$ cat src/rtl/clk_mon_pkg.sv
// Shared definitions for the clock frequency monitor: per-channel FSM
// states, synchroniser depth and the bad-window streak counter width.
package clk_mon_pkg;

  typedef enum logic [1:0] {
    IDLE  = 2'd0,
    ARM   = 2'd1,
    RUN   = 2'd2,
    FAULT = 2'd3
  } mon_state_t;

  // Flops between the asynchronous monitored clock and the edge detector.
  localparam int SYNC_STAGES = 2;

  // Width of the consecutive-bad-window counter (FAIL_CNT is 1..15).
  localparam int FCW = 4;

endpackage

$ cat src/rtl/clk_mon_ch.sv
// One monitored-clock channel: synchroniser, saturating edge counter,
// window compare, bad-window streak, channel FSM and sticky fault flop.
// Build option: CLK_MON_OVERFREQ_EN adds the upper (hi_th) compare; without
// it only under-frequency is judged and hi_th is left unconnected inside.
module clk_mon_ch
  import clk_mon_pkg::*;
#(
  parameter int CW       = 9,
  parameter int FAIL_CNT = 2
) (
  input  logic          clk,
  input  logic          rst_n,
  input  logic          mon_clk,
  input  logic          en,
  input  logic [CW-1:0] lo_th,
  input  logic [CW-1:0] hi_th,
  input  logic          clr,
  input  logic          win_end,
  output logic [CW-1:0] cnt_out,
  output logic          fault,
  output mon_state_t    state
);

  localparam logic [CW-1:0]  CNT_MAX = '1;
  localparam logic [FCW-1:0] STK_MAX = '1;
  localparam logic [FCW-1:0] FAIL_TH = FCW'(FAIL_CNT);

  logic [SYNC_STAGES-1:0] sync_q;
  logic                   hist_q;
  logic                   rise;
  logic [CW-1:0]          edge_q;
  logic [CW-1:0]          total;
  logic                   bad;
  logic [FCW-1:0]         streak_q;
  logic [FCW-1:0]         streak_inc;
  logic                   fault_q;
  mon_state_t             state_q;
  mon_state_t             state_d;

  // Bring mon_clk into the clk domain and keep one history bit for edge detect.
  always_ff @(posedge clk) begin
    if (!rst_n) begin
      sync_q <= '0;
      hist_q <= 1'b0;
    end else begin
      sync_q <= {sync_q[SYNC_STAGES-2:0], mon_clk};
      hist_q <= sync_q[SYNC_STAGES-1];
    end
  end

  assign rise = sync_q[SYNC_STAGES-1] & ~hist_q;

  // Running total including an edge seen this cycle, saturating at all-ones.
  always_comb begin
    total = edge_q;
    if (rise && (edge_q != CNT_MAX)) total = edge_q + CW'(1);
  end

`ifdef CLK_MON_OVERFREQ_EN
  // Window is bad when the edge total falls outside [lo_th, hi_th].
  always_comb begin
    bad = (total < lo_th) || (total > hi_th);
  end
`else
  logic unused_hi_th;
  assign unused_hi_th = ^hi_th;

  // Window is bad when the edge total is below lo_th.
  always_comb begin
    bad = (total < lo_th);
  end
`endif

  assign streak_inc = (streak_q == STK_MAX) ? streak_q : streak_q + FCW'(1);

  // Channel FSM next state; FAULT is sticky and only clr leaves it.
  always_comb begin
    state_d = state_q;
    case (state_q)
      IDLE:  if (en) state_d = ARM;
      ARM: begin
        if (!en)          state_d = IDLE;
        else if (win_end) state_d = RUN;
      end
      RUN: begin
        if (!en) state_d = IDLE;
        else if (win_end && bad && (streak_inc >= FAIL_TH)) state_d = FAULT;
      end
      FAULT: if (clr) state_d = en ? ARM : IDLE;
      default: state_d = IDLE;
    endcase
  end

  // State, edge counter, latched window count, streak and fault registers.
  always_ff @(posedge clk) begin
    if (!rst_n) begin
      state_q  <= IDLE;
      edge_q   <= '0;
      cnt_out  <= '0;
      streak_q <= '0;
      fault_q  <= 1'b0;
    end else begin
      state_q <= state_d;
      fault_q <= (state_d == FAULT);

      if (state_q == IDLE || win_end) edge_q <= '0;
      else                            edge_q <= total;

      if (win_end) cnt_out <= (state_q == IDLE) ? '0 : total;

      if (state_q != RUN)  streak_q <= '0;
      else if (win_end)    streak_q <= bad ? streak_inc : '0;
    end
  end

  assign fault = fault_q;
  assign state = state_q;

endmodule

$ cat src/rtl/clk_mon_n.sv
// N-channel clock frequency monitor top: shared free-running window counter,
// per-channel monitors, count-valid pulse, fault OR and fail-safe reset.
// Build option: CLK_MON_OVERFREQ_EN enables the over-frequency (hi_th) check.
// cnt_vld is a one-cycle valid pulse with no ready: the consumer must take
// cnt_out in the cycle cnt_vld is high; there is no backpressure.
module clk_mon_n
  import clk_mon_pkg::*;
#(
  parameter int NCH      = 2,
  parameter int CW       = 9,
  parameter int WIN_LOG2 = 8,
  parameter int FAIL_CNT = 2,
  parameter int SELW     = (NCH > 1) ? $clog2(NCH) : 1
) (
  input  logic              clk,
  input  logic              rst_n,
  input  logic [NCH-1:0]    mon_clk,
  input  logic [NCH-1:0]    en,
  input  logic [NCH*CW-1:0] lo_th,
  input  logic [NCH*CW-1:0] hi_th,
  input  logic [NCH-1:0]    clr,
  input  logic [SELW-1:0]   sel,
  output logic [NCH*CW-1:0] cnt_out,
  output logic              cnt_vld,
  output logic [NCH-1:0]    fault,
  output logic              fault_irq,
  output logic              fs_rst_n
);

  logic [WIN_LOG2-1:0] win_q;
  logic                win_end;
  logic                fault_sel;

  // Per-channel FSM state, kept visible for probing; not used by logic here.
  mon_state_t          dbg_state_unused [NCH];

  // Free-running window counter shared by every channel.
  always_ff @(posedge clk) begin
    if (!rst_n) win_q <= '0;
    else        win_q <= win_q + WIN_LOG2'(1);
  end

  assign win_end = &win_q;

  // cnt_out is latched on the window-end edge, so flag it one cycle later.
  always_ff @(posedge clk) begin
    if (!rst_n) cnt_vld <= 1'b0;
    else        cnt_vld <= win_end;
  end

  for (genvar i = 0; i < NCH; i++) begin : g_ch
    clk_mon_ch #(
      .CW       (CW),
      .FAIL_CNT (FAIL_CNT)
    ) u_ch (
      .clk     (clk),
      .rst_n   (rst_n),
      .mon_clk (mon_clk[i]),
      .en      (en[i]),
      .lo_th   (lo_th[i*CW +: CW]),
      .hi_th   (hi_th[i*CW +: CW]),
      .clr     (clr[i]),
      .win_end (win_end),
      .cnt_out (cnt_out[i*CW +: CW]),
      .fault   (fault[i]),
      .state   (dbg_state_unused[i])
    );
  end

  assign fault_irq = |fault;

  // An out-of-range sel never selects a faulted channel.
  assign fault_sel = (32'(sel) < NCH) ? fault[sel] : 1'b0;

  // Fail-safe reset for the clock currently in use, registered.
  always_ff @(posedge clk) begin
    if (!rst_n) fs_rst_n <= 1'b1;
    else        fs_rst_n <= ~fault_sel;
  end

endmodule

$ cat config.mk
export PLATFORM = ihp-sg13g2
export DESIGN_NAME = clk_mon_n
export DESIGN_NICKNAME = d
export VERILOG_FILES = /design/src/rtl/clk_mon_pkg.sv /design/src/rtl/clk_mon_ch.sv /design/src/rtl/clk_mon_n.sv
export SDC_FILE = /design/constraint.sdc
export NUM_CORES = 1
export LEC_CHECK = 0
export BUFFER_PORTS_ARGS = -buffer_cell sg13g2_buf_2
export CAP_MARGIN = 20
export CORE_MARGIN = 24
export CORE_UTILIZATION = 30
export DETAILED_ROUTE_END_ITERATION = 10
export GPL_ROUTABILITY_DRIVEN = 1
export PLACE_DENSITY = 0.55
export SYNTH_ARGS = -nofsm -noshare
export SYNTH_HDL_FRONTEND = slang
export SYNTH_SLANG_ARGS = --single-unit
$ cat constraint.sdc
create_clock -name clk -period 5.3 [get_ports clk]
set_clock_uncertainty 0.05 [all_clocks]
set_input_delay 1.06 -clock clk [delete_from_list [all_inputs] [get_ports clk]]
set_output_delay 1.06 -clock clk [all_outputs]
set_load 0.03 [all_outputs]
==> flow_summary.ini, run 1 <==
[status]
outcome = finished with violations
violations = max-fanout violations

[min_path]
min_path_type = flip-flop to flip-flop
hold_path_startpoint = g_ch[0].u_ch.sync_q[0]
min_path_cells = 1

[clocking]
cts_buffers = 17
cts_tree = done
clock_latency_ns = 0.30
postCtsHoldBufs = 0
post_cts_resized = 0
htreeDepth = 4
root_buffer = buf_8
clk_transition_reported_paths_ns = 0.03
clkSinkCount = 66
postCtsSetupRepairBufs = 0
clk_path_buf_depth = 2

[place]
place_inst = 607
gp_congestion = 0.502
port_buffers = 49
hpwl_mm = 11.7
dpl-instance-area_mm2 = 0.00813
dp_slack_ns = 2.92

[die]
taps = 0
die_h_um = 206
fp.dieW_um = 206
coreArea_mm2 = 0.0244
dieArea_mm2 = 0.0423
ios = 68
initial_core_util_pct = 30.6
rows = 41

[detailed_routing]
drt_iter0_drc = 247
ant_nets = 0
wire_per_inst_um = 22.8
drc_errors = 0
drt-vias-per-instance = 5.82
route.top_layer_used = Metal5
finalWirelength_mm = 14.5
wl_metal2_mm = 7.80
route.metal3.wl_mm = 6.34
wl_metal4_um = 361
vias = 3712
first_pass_iters = 4

[grt]
grt_max_degree = 17
grt_pass1_vias = 3716
grt_usage_pct = 4.69
grt-ovfl-total = 0
grt_pass1_wl_mm = 22.9
antenna_found_initial = 0

[timing]
holdWs_ns = 0.208
timing.final.crit_period_ns = 2.11
setup_viol = 0
rsz0062_at_grt = no
max_freq_ghz = 0.474
tns_ns = 0
finalHoldViolCount = 0
maxSlewViolCount = 0
fin_ws_ns = 3.19
fanout_violations = 1
worst_slew_pin_slew_ns = 0.326
finalCritPeriodShare_pct = 39.8
slew_headroom_pct = 87.0

[finish]
stdcell_area_mm2 = 0.00896
finish.net_count = 671
antenna-diode-count = 0
final_cells = 638
areaGrowthSynthToFinish_pct = 20.0
fin_util_pct = 36.7
drive_above_1_share_pct = 11.3

[worst_setup_path]
cp-startpoint = g_ch[1].u_ch.edge_q[0]
startpoint_type = flip-flop
required_ns = 5.42
crit_fanout = 8
worstReg2RegStart = g_ch[1].u_ch.edge_q[0]
slowest_delay_ns = 0.32
crit_path_cell_trace = nand3b_1 > nor3_2 > a21oi_2 > nor4_2 > nand3_1 > o21ai_1 > and4_1 > a221oi_1
r2r.worst_path.cells = 8
slowest_stage = nor3_2
crit_path_end_kind = flip-flop
cp_data_arrival_time_ns = 2.23
crit_type = flip-flop to flip-flop

[power]
ir_worst_vdd_v = 0.00333
switching_share_pct = 15.6
power_switching_mw = 0.212
intPower_mw = 1.15
total_power_mw = 1.36
clock_power_share_pct = 47.5
p_seq_share_pct = 49.9
power.density_mw_per_mm2 = 152
leakage_nw = 1000
power_frac_comb_pct = 2.7

[yosys]
netlist_area_mm2 = 0.00747
yosys.area.top_type = dfrbpq_1
synth_top_area_share_pct = 43.3
yosysMostFrequentCell = dfrbpq_1
ys_types = 34
syn_avg_cell_area_um2 = 14.4
synth_common_cells = dfrbpq_1 (66), nand2_1 (54), nor2_1 (53)
synth_top_flop_cell = dfrbpq_1
ys_seq_area_share_pct = 43.3
ys_seq_elements = 66
synth_area_leaders = dfrbpq_1 (43%), o21ai_1 (6.0%), nand2_1 (5.2%), nor2_1 (5.2%), buf_1 (3.4%)
yosysWarnings = 1
synthCells = 518

[job]
drv_cap = 0
kinds of logic (layout without fill, tap and decap cells):
kind of cell	after synthesis	count (layout)	synth area share, %
other cells	1	66	0.0972
simple gates	268	268	32.7
mux	3	3	0.729
buf+inv	65	120	6.61
compound gates	103	103	14.2
xor+xnor	12	12	2.33
flops	66	66	43.3
cell type report:
type                            count  area (um^2)
Fill cell                        1587        15400
Multi-Input combinational cell    386         3730
Sequential cell                    66         3230
Clock buffer                       17          749
Timing Repair Buffer               63          546
Tie cell                           66          479
Inverter                           26          142
Clock inverter                     14         76.2
power groups by stage:
stage | combinational (mW) | clock, mW | sequential [mW]
5_1_grt | 0.0415 | 0.681 | 0.681
3_5_place_dp | 0.0361 | 0 | 0.687
6_report | 0.0365 | 0.648 | 0.681
4_1_cts | 0.0363 | 0.661 | 0.681
2_1_floorplan | 0.0231 | 0 | 0.686
3_3_place_gp | 0.0353 | 0 | 0.686
cells in the final DEF (no fill, tap or decap):
cell / synthesis / final
and3_1: 8 / 8
inv_1: 26 / 40
o21ai_1: 49 / 49
nand3_1: 24 / 24
or3_1: 5 / 5
xnor2_1: 6 / 6
nor4_1: 9 / 9
nor3_1: 22 / 22
a22oi_1: 2 / 2
a21oi_2: 2 / 2
a21o_1: 10 / 10
nand2_1: 54 / 54
buf_2: 0 / 49
nor4_2: 2 / 2
xor2_1: 6 / 6
dfrbpq_1: 66 / 66
a221oi_1: 14 / 14
or2_1: 7 / 7
and4_1: 9 / 9
or3_2: 1 / 1
nor3_2: 1 / 1
nor2b_1: 13 / 13
nor2_1: 53 / 53
buf_1: 35 / 14
and2_1: 20 / 20
buf_8: 1 / 1
mux2_1: 3 / 3
nand4_1: 17 / 17
tiehi: 1 / 66
or4_1: 2 / 2
nand3b_1: 4 / 4
a21oi_1: 26 / 26
nand2b_1: 17 / 17
buf_16: 1 / 16
path summary, 6_finish.rpt:
path | slack, ns | to
max | 3.19 | g_ch[1].u_ch.streak_q[1]
min | 0.21 | g_ch[0].u_ch.sync_q[1]
max reg2reg | 3.19 | g_ch[1].u_ch.streak_q[1]
min reg2reg | 0.21 | g_ch[0].u_ch.sync_q[1]
registers in the layout, summed over array words and instances, names as in the netlist:
signal,count
cnt_vld,1
fs_rst_n,1
g_ch.u_ch.cnt_out,18
g_ch.u_ch.edge_q,18
g_ch.u_ch.fault,2
g_ch.u_ch.hist_q,2
g_ch.u_ch.state,4
g_ch.u_ch.streak_q,8
g_ch.u_ch.sync_q,4
win_q,8
critical path, delay by kind of cell (launching register included):
kind,cells,cell delay (ns)
flip-flops,1,0.22
AND/OR/NAND/NOR,5,1.37
AO/OA/AOI/OAI,3,0.33
metal layers:
layer | global-route usage (%) | vias up
Metal5 | 0 | -
Metal2 | 11.6 | 1631
Metal3 | 7.55 | 72
Metal1 | - | 2007
Metal4 | 0 | 2
Note: power is estimated with default switching activity, not from simulation.
==> run 2: changes to the inputs <==
ABC_AREA = 1   (was default)
PLACE_DENSITY = 0.57   (was 0.55)
clock period = 2.15 ns   (was 5.3 ns; I/O delays follow)
==> run 2 against run 1 <==
The flow still finishes with violations (max-fanout violations). Sequential power up 150%. Final area decreased by 12%. Maximum frequency is 20% higher. Clock power increased by 150%. Clock-buffer cell count did not move. First-iteration DRC count decreased by 72%. Via count fell by 28%. Highest routed layer is now Metal4. Final cell count shrank 12%. Core utilization is 2.8 points higher.
==> flow_summary.ini, run 2 <==
[finish]
fin_util_pct = 39.5
top_regs = g_ch.u_ch.cnt_out x18, g_ch.u_ch.edge_q x18
final_common_cell = inv_1
areaGrowthSynthToFinish_pct = 28.9
finish.net_count = 592
mostFrequentLayoutCells = inv_1 (73), nand2_1 (70), dfrbpq_1 (66), tiehi (66), buf_2 (49)
drive_above_1_share_pct = 18.2
antenna-diode-count = 0

[clocking]
clk_path_buf_depth = 2
postCtsHoldBufs = 0
post_cts_resized = 0
htreeDepth = 4
clkSinkCount = 66
clock_latency_ns = 0.29
root_buffer = buf_8
postCtsSetupRepairBufs = 0
cts_buffers = 17
clk_transition_reported_paths_ns = 0.03
cts_tree = done

[timing]
finalHoldViolCount = 0
setup_viol = 0
rsz0062_at_grt = no
fanout_violations = 1
timing.final.crit_period_ns = 1.76
max_freq_ghz = 0.569
finalCritPeriodShare_pct = 81.8
tns_ns = 0
slew_headroom_pct = 85.1
maxSlewViolCount = 0
worst_slew_pin_slew_ns = 0.373

[die]
die_h_um = 190
dieArea_mm2 = 0.0363
rows = 37
coreArea_mm2 = 0.0199
ios = 68
fp.dieW_um = 190
taps = 0
initial_core_util_pct = 30.7

[worst_setup_path]
slowest_delay_ns = 0.24
crit_fanout = 8
startpoint_type = flip-flop
slowest_stage = nor2_1
cp_data_arrival_time_ns = 1.89
cpMostUsedCell = inv_2
crit_family = simple AND/OR/NAND/NOR gates
crit_path_cell_trace = nand2_2 > inv_2 > nand2_1 > inv_2 > nand2_1 > inv_2 > nand2_1 > inv_2 > nand2_1 > inv_2 > nand2_2 > nor2_2 > nor2_1 > nand2b_1 > buf_1 > nor2b_1
required_ns = 2.28
crit_type = flip-flop to flip-flop
path_buf_inv = 6
crit_path_end_kind = flip-flop

[yosys]
synthCells = 411
yosysMostFrequentCell = nand2_1
synth-simple-area-share_pct = 28.1
ys_types = 29
syn_avg_cell_area_um2 = 14.8
synthXorXnorAreaFrac_pct = 2.86
synth_top_area_share_pct = 53.1
synth_common_cells = nand2_1 (70), dfrbpq_1 (66), inv_1 (59)
yosys.area.top_type = dfrbpq_1
synth_comb_area_leader = simple AND/OR/NAND/NOR gates
synth_compound_area_share_pct = 8.93
synth_area_leaders = dfrbpq_1 (53%), nand2_1 (8.3%), nor2_1 (5.6%), inv_1 (5.3%), a21oi_1 (4.2%)
synthMuxAreaShare_pct = 0
ys_seq_area_share_pct = 53.1
yosysWarnings = 1
netlist_area_mm2 = 0.00609
synth_top_flop_cell = dfrbpq_1
ys_seq_elements = 66

[detailed_routing]
ant_nets = 0
drc_errors = 0
wire_per_inst_um = 18.9
vias = 2688
first_pass_iters = 4
finalWirelength_mm = 10.6
drt-vias-per-instance = 4.81
drt_iter0_drc = 69

[grt]
grt_usage_pct = 4.27
antenna_found_initial = 0
grt_pass1_wl_mm = 17.5
grt.metal2_usage_pct = 10.6
grt-ovfl-total = 0
grt_util_metal3_pct = 6.87
grt_pass1_vias = 2880
top_usage_layer = Metal2
grt_use_metal4_pct = 0
grt_max_degree = 17

[power]
leakage_nw = 788
ir_worst_vdd_v = 0.00697
power.density_mw_per_mm2 = 426

[place]
gp_congestion = 0.488
hpwl_mm = 8.33
port_buffers = 49

[job]
drv_cap = 0

[min_path]
min_path_type = flip-flop to flip-flop

[status]
outcome = finished with violations
violations = max-fanout violations
## run 2: changes by cell type after synthesis, sizes merged, moves of 9 or more
cell    delta
nand4     -11
and4       -9
and2      -19
nand3      -9
nor4      -10
nand2     +35
a221oi    -14
nor3       -9
o21ai     -27
buf       -33
inv       +40
## run 2: final timing paths
| path | cells past startpoint | start | endpoint | slack, ns |
|---|---|---|---|---|
| setup / recovery | 16 | win_q[0] | g_ch[0].u_ch.edge_q[2] | 0.39 |
| hold / removal | 2 | g_ch[1].u_ch.sync_q[0] | g_ch[1].u_ch.sync_q[1] | 0.20 |
| setup reg to reg | 16 | win_q[0] | g_ch[0].u_ch.edge_q[2] | 0.39 |
| hold reg to reg | 2 | g_ch[1].u_ch.sync_q[0] | g_ch[1].u_ch.sync_q[1] | 0.20 |
## run 2: worst register-to-register path, stage by stage (launching register included)
cell      delay, ns
dfrbpq_1       0.20
nand2_2        0.06
inv_2          0.04
nand2_1        0.06
inv_2          0.04
nand2_1        0.06
inv_2          0.04
nand2_1        0.06
inv_2          0.04
nand2_1        0.06
inv_2          0.05
nand2_2        0.07
nor2_2         0.21
nor2_1         0.24
nand2b_1       0.19
buf_1          0.15
nor2b_1        0.04
## run 2: kinds of logic (layout without fill, tap and decap cells)
group | count (synthesis) | count (layout)
and+or+nand+nor | 202 | 202
DFF | 66 | 66
buffers and inverters | 72 | 155
other | 1 | 66
xor gates and xnor gates | 12 | 12
AOI/OAI and AO/OA | 58 | 58
## run 2: through the flow
stage	instances	hold slack, ns	power, mW	setup WS [ns]	area (um^2)
after detailed placement	528	0.196	1.76	0.372	7030
final	559	0.204	3.34	0.392	7850
after CTS	559	0.204	3.37	0.369	7850
after floorplan	476	0.191	1.73	0.695	6560
after global placement	528	0.197	1.76	0.376	7030
after global routing	559	0.211	3.45	0.144	7850
## run 2: routing by layer
layer	up-vias	wire length (um)
Metal5	-	0
Metal4	0	88
Metal3	16	4690
Metal2	1105	5780
Metal1	1567	-
## run 2: final cells by class
| cell class | count | area, um^2 |
|---|---|---|
| flip-flops and latches | 66 | 3230 |
| multi-input cells | 272 | 2430 |
| clock buffers | 17 | 749 |
| inverters | 66 | 376 |
| tie cells | 66 | 479 |
| repair buffers | 58 | 510 |
| fillers | 1270 | 12000 |
| clock inverters | 14 | 76.2 |
## run 2: report_power, final
group / total [mW] / switching (mW) / internal (mW)
Clock: 1.59 / 0.463 / 1.13
Sequential: 1.68 / 0.00410 / 1.67
Combinational: 0.0711 / 0.0455 / 0.0255
==> run 3: changes to the inputs <==
ABC_AREA = 0   (was 1)
clock period = 1.4 ns   (was 2.15 ns; I/O delays follow)
==> run 3 against run 2 <==
The run ends with max-fanout violations, negative setup slack unresolved. Die area is 17% higher. Via count is 57% higher. Core utilization is 3.1 points higher. Combinational power is 150% higher. Critical path depth is 7 lower. Worst setup slack worse by 0.66 ns. Final area is 32% higher. Non-clock buffer count is 141 higher. First-iteration DRC count grew to 3.4 times the previous value. Critical path type unchanged.
==> flow_summary.ini, run 3 (same netlist as run 1, synthesis figures left out) <==
[status]
outcome = finished with violations
violations = max-fanout violations, negative setup slack

[worst_setup_path]
slowest_stage = a221oi_1
crit_type = flip-flop to flip-flop
cp_data_arrival_time_ns = 1.78
required_ns = 1.51
startpoint_type = flip-flop
crit_path_cell_trace = nand4_1 > buf_1 > or3_2 > a221oi_1 > nand4_1 > and4_2 > o21ai_1 > and4_1 > a221oi_1
crit_path_end_kind = flip-flop
crit_fanout = 6
path_buf_inv = 1
crit_family = simple AND/OR/NAND/NOR gates
rrSetupSlack_ns = -0.27
slowest_delay_ns = 0.20

[place]
port_buffers = 49
gp_congestion = 0.515
hpwl_mm = 12.8

[power]
intPower_mw = 4.38
ir_worst_vdd_v = 0.00741
p_seq_share_pct = 49.6
power_frac_comb_pct = 3.4
power_switching_mw = 0.809
power.density_mw_per_mm2 = 499
clock_power_share_pct = 47.0
switching_share_pct = 15.6
leakage_nw = 925

[detailed_routing]
wl_metal4_um = 470
drt-vias-per-instance = 5.46
drc_errors = 0
drt_iter0_drc = 237
wl_metal2_mm = 9.00
first_pass_iters = 4
route.metal3.wl_mm = 6.64
vias = 4225
ant_nets = 0
wire_per_inst_um = 20.8
finalWirelength_mm = 16.1

[die]
fp.dieW_um = 206
taps = 0
die_h_um = 206
coreArea_mm2 = 0.0244
ios = 68
rows = 41
dieArea_mm2 = 0.0423
initial_core_util_pct = 30.6

[job]
drv_cap = 0

[grt]
top_usage_layer = Metal2
grt_usage_pct = 5.18
grt_use_metal4_pct = 0.251
grt_pass1_wl_mm = 25.7
grt_util_metal3_pct = 7.82
grt_max_degree = 17
grt-ovfl-total = 0
grt_pass1_vias = 4189
grt.metal2_usage_pct = 13.3
antenna_found_initial = 0

[clocking]
clk_path_buf_depth = 2
clk_transition_reported_paths_ns = 0.03
postCtsHoldBufs = 0
htreeDepth = 4
root_buffer = buf_8
clkSinkCount = 66
clock_latency_ns = 0.29
cts_tree = done
cts_buffers = 17

[finish]
final_common_cell = buf_1
finish.net_count = 807
drive_above_1_share_pct = 19.5
fin_util_pct = 42.6
antenna-diode-count = 0
areaGrowthSynthToFinish_pct = 39.2
fillers = 1536
top_regs = g_ch.u_ch.cnt_out x18, g_ch.u_ch.edge_q x18
mostFrequentLayoutCells = buf_1 (116), buf_2 (68), tiehi (66)

[timing]
fanout_violations = 1
timing.final.crit_period_ns = 1.67
slew_headroom_pct = 91.2
max_freq_ghz = 0.598
holdWs_ns = 0.0985
tns_ns = -2.44
fin_ws_ns = -0.272
rsz0062_at_grt = yes
maxSlewViolCount = 0
finalHoldViolCount = 0
setup_viol = 12
worst_slew_pin_slew_ns = 0.220
finalCritPeriodShare_pct = 119

[min_path]
min_path_type = primary input to flip-flop
-- run 3: layout make-up --
cell class | instances | area [um^2] | share of cell area (%)
Clock buffer | 17 | 749 | 7.21
Clock inverter | 14 | 76.2 | 0.733
Inverter | 26 | 147 | 1.41
Multi-Input combinational cell | 386 | 3940 | 37.9
Sequential cell | 66 | 3240 | 31.2
Tie cell | 66 | 479 | 4.61
Timing Repair Buffer | 199 | 1760 | 16.9
-- run 3: worst reg2reg max path, delay by kind of cell, from the launching register on --
kind / cells / stage delay, ns
buffers and inverters: 1 / 0.11
AOI/OAI and AO/OA: 3 / 0.35
DFF: 1 / 0.18
and+or+nand+nor: 5 / 0.84
-- run 3: per-layer routing --
layer	vias to the layer above	part of all wire [%]
Metal4	0	2.9
Metal3	86	41
Metal1	2290	-
Metal2	1849	56
Metal5	-	0
-- run 3: final timing paths --
check / end / start / cells after the start
worst max-delay path: g_ch[1].u_ch.streak_q[1] / g_ch[1].u_ch.edge_q[5] / 9
worst min-delay path: g_ch[1].u_ch.sync_q[0] / mon_clk[1] / 2
worst max register to register: g_ch[1].u_ch.streak_q[1] / g_ch[1].u_ch.edge_q[5] / 9
worst min register to register: g_ch[0].u_ch.sync_q[1] / g_ch[0].u_ch.sync_q[0] / 1
-- run 3: power groups by stage --
stage / clock (mW) / combinational [mW] / sequential (mW)
global placement: 0 / 0.163 / 2.60
finish: 2.44 / 0.177 / 2.57
floorplan: 0 / 0.0911 / 2.60
global route: 2.57 / 0.200 / 2.58
detailed placement: 0 / 0.166 / 2.60
CTS: 2.48 / 0.170 / 2.57
-- run 3: repair_timing --
item / in CTS / in global routing
pin swaps: 27 / 27
setup buffers: 29 / 17
resized for setup: 19 / 32
endpoints found under the setup margin: 29 / 45
-- run 3: stage by stage --
step	instances	worst slack (ns)	cell area (um^2)	power, mW
after CTS	762	-0.248	10100	5.22
after global placement	714	-0.231	9110	2.76
final	774	-0.272	10400	5.19
after floorplan	583	-0.272	8100	2.69
after global routing	774	-0.410	10400	5.35
after detailed placement	714	-0.282	9110	2.76
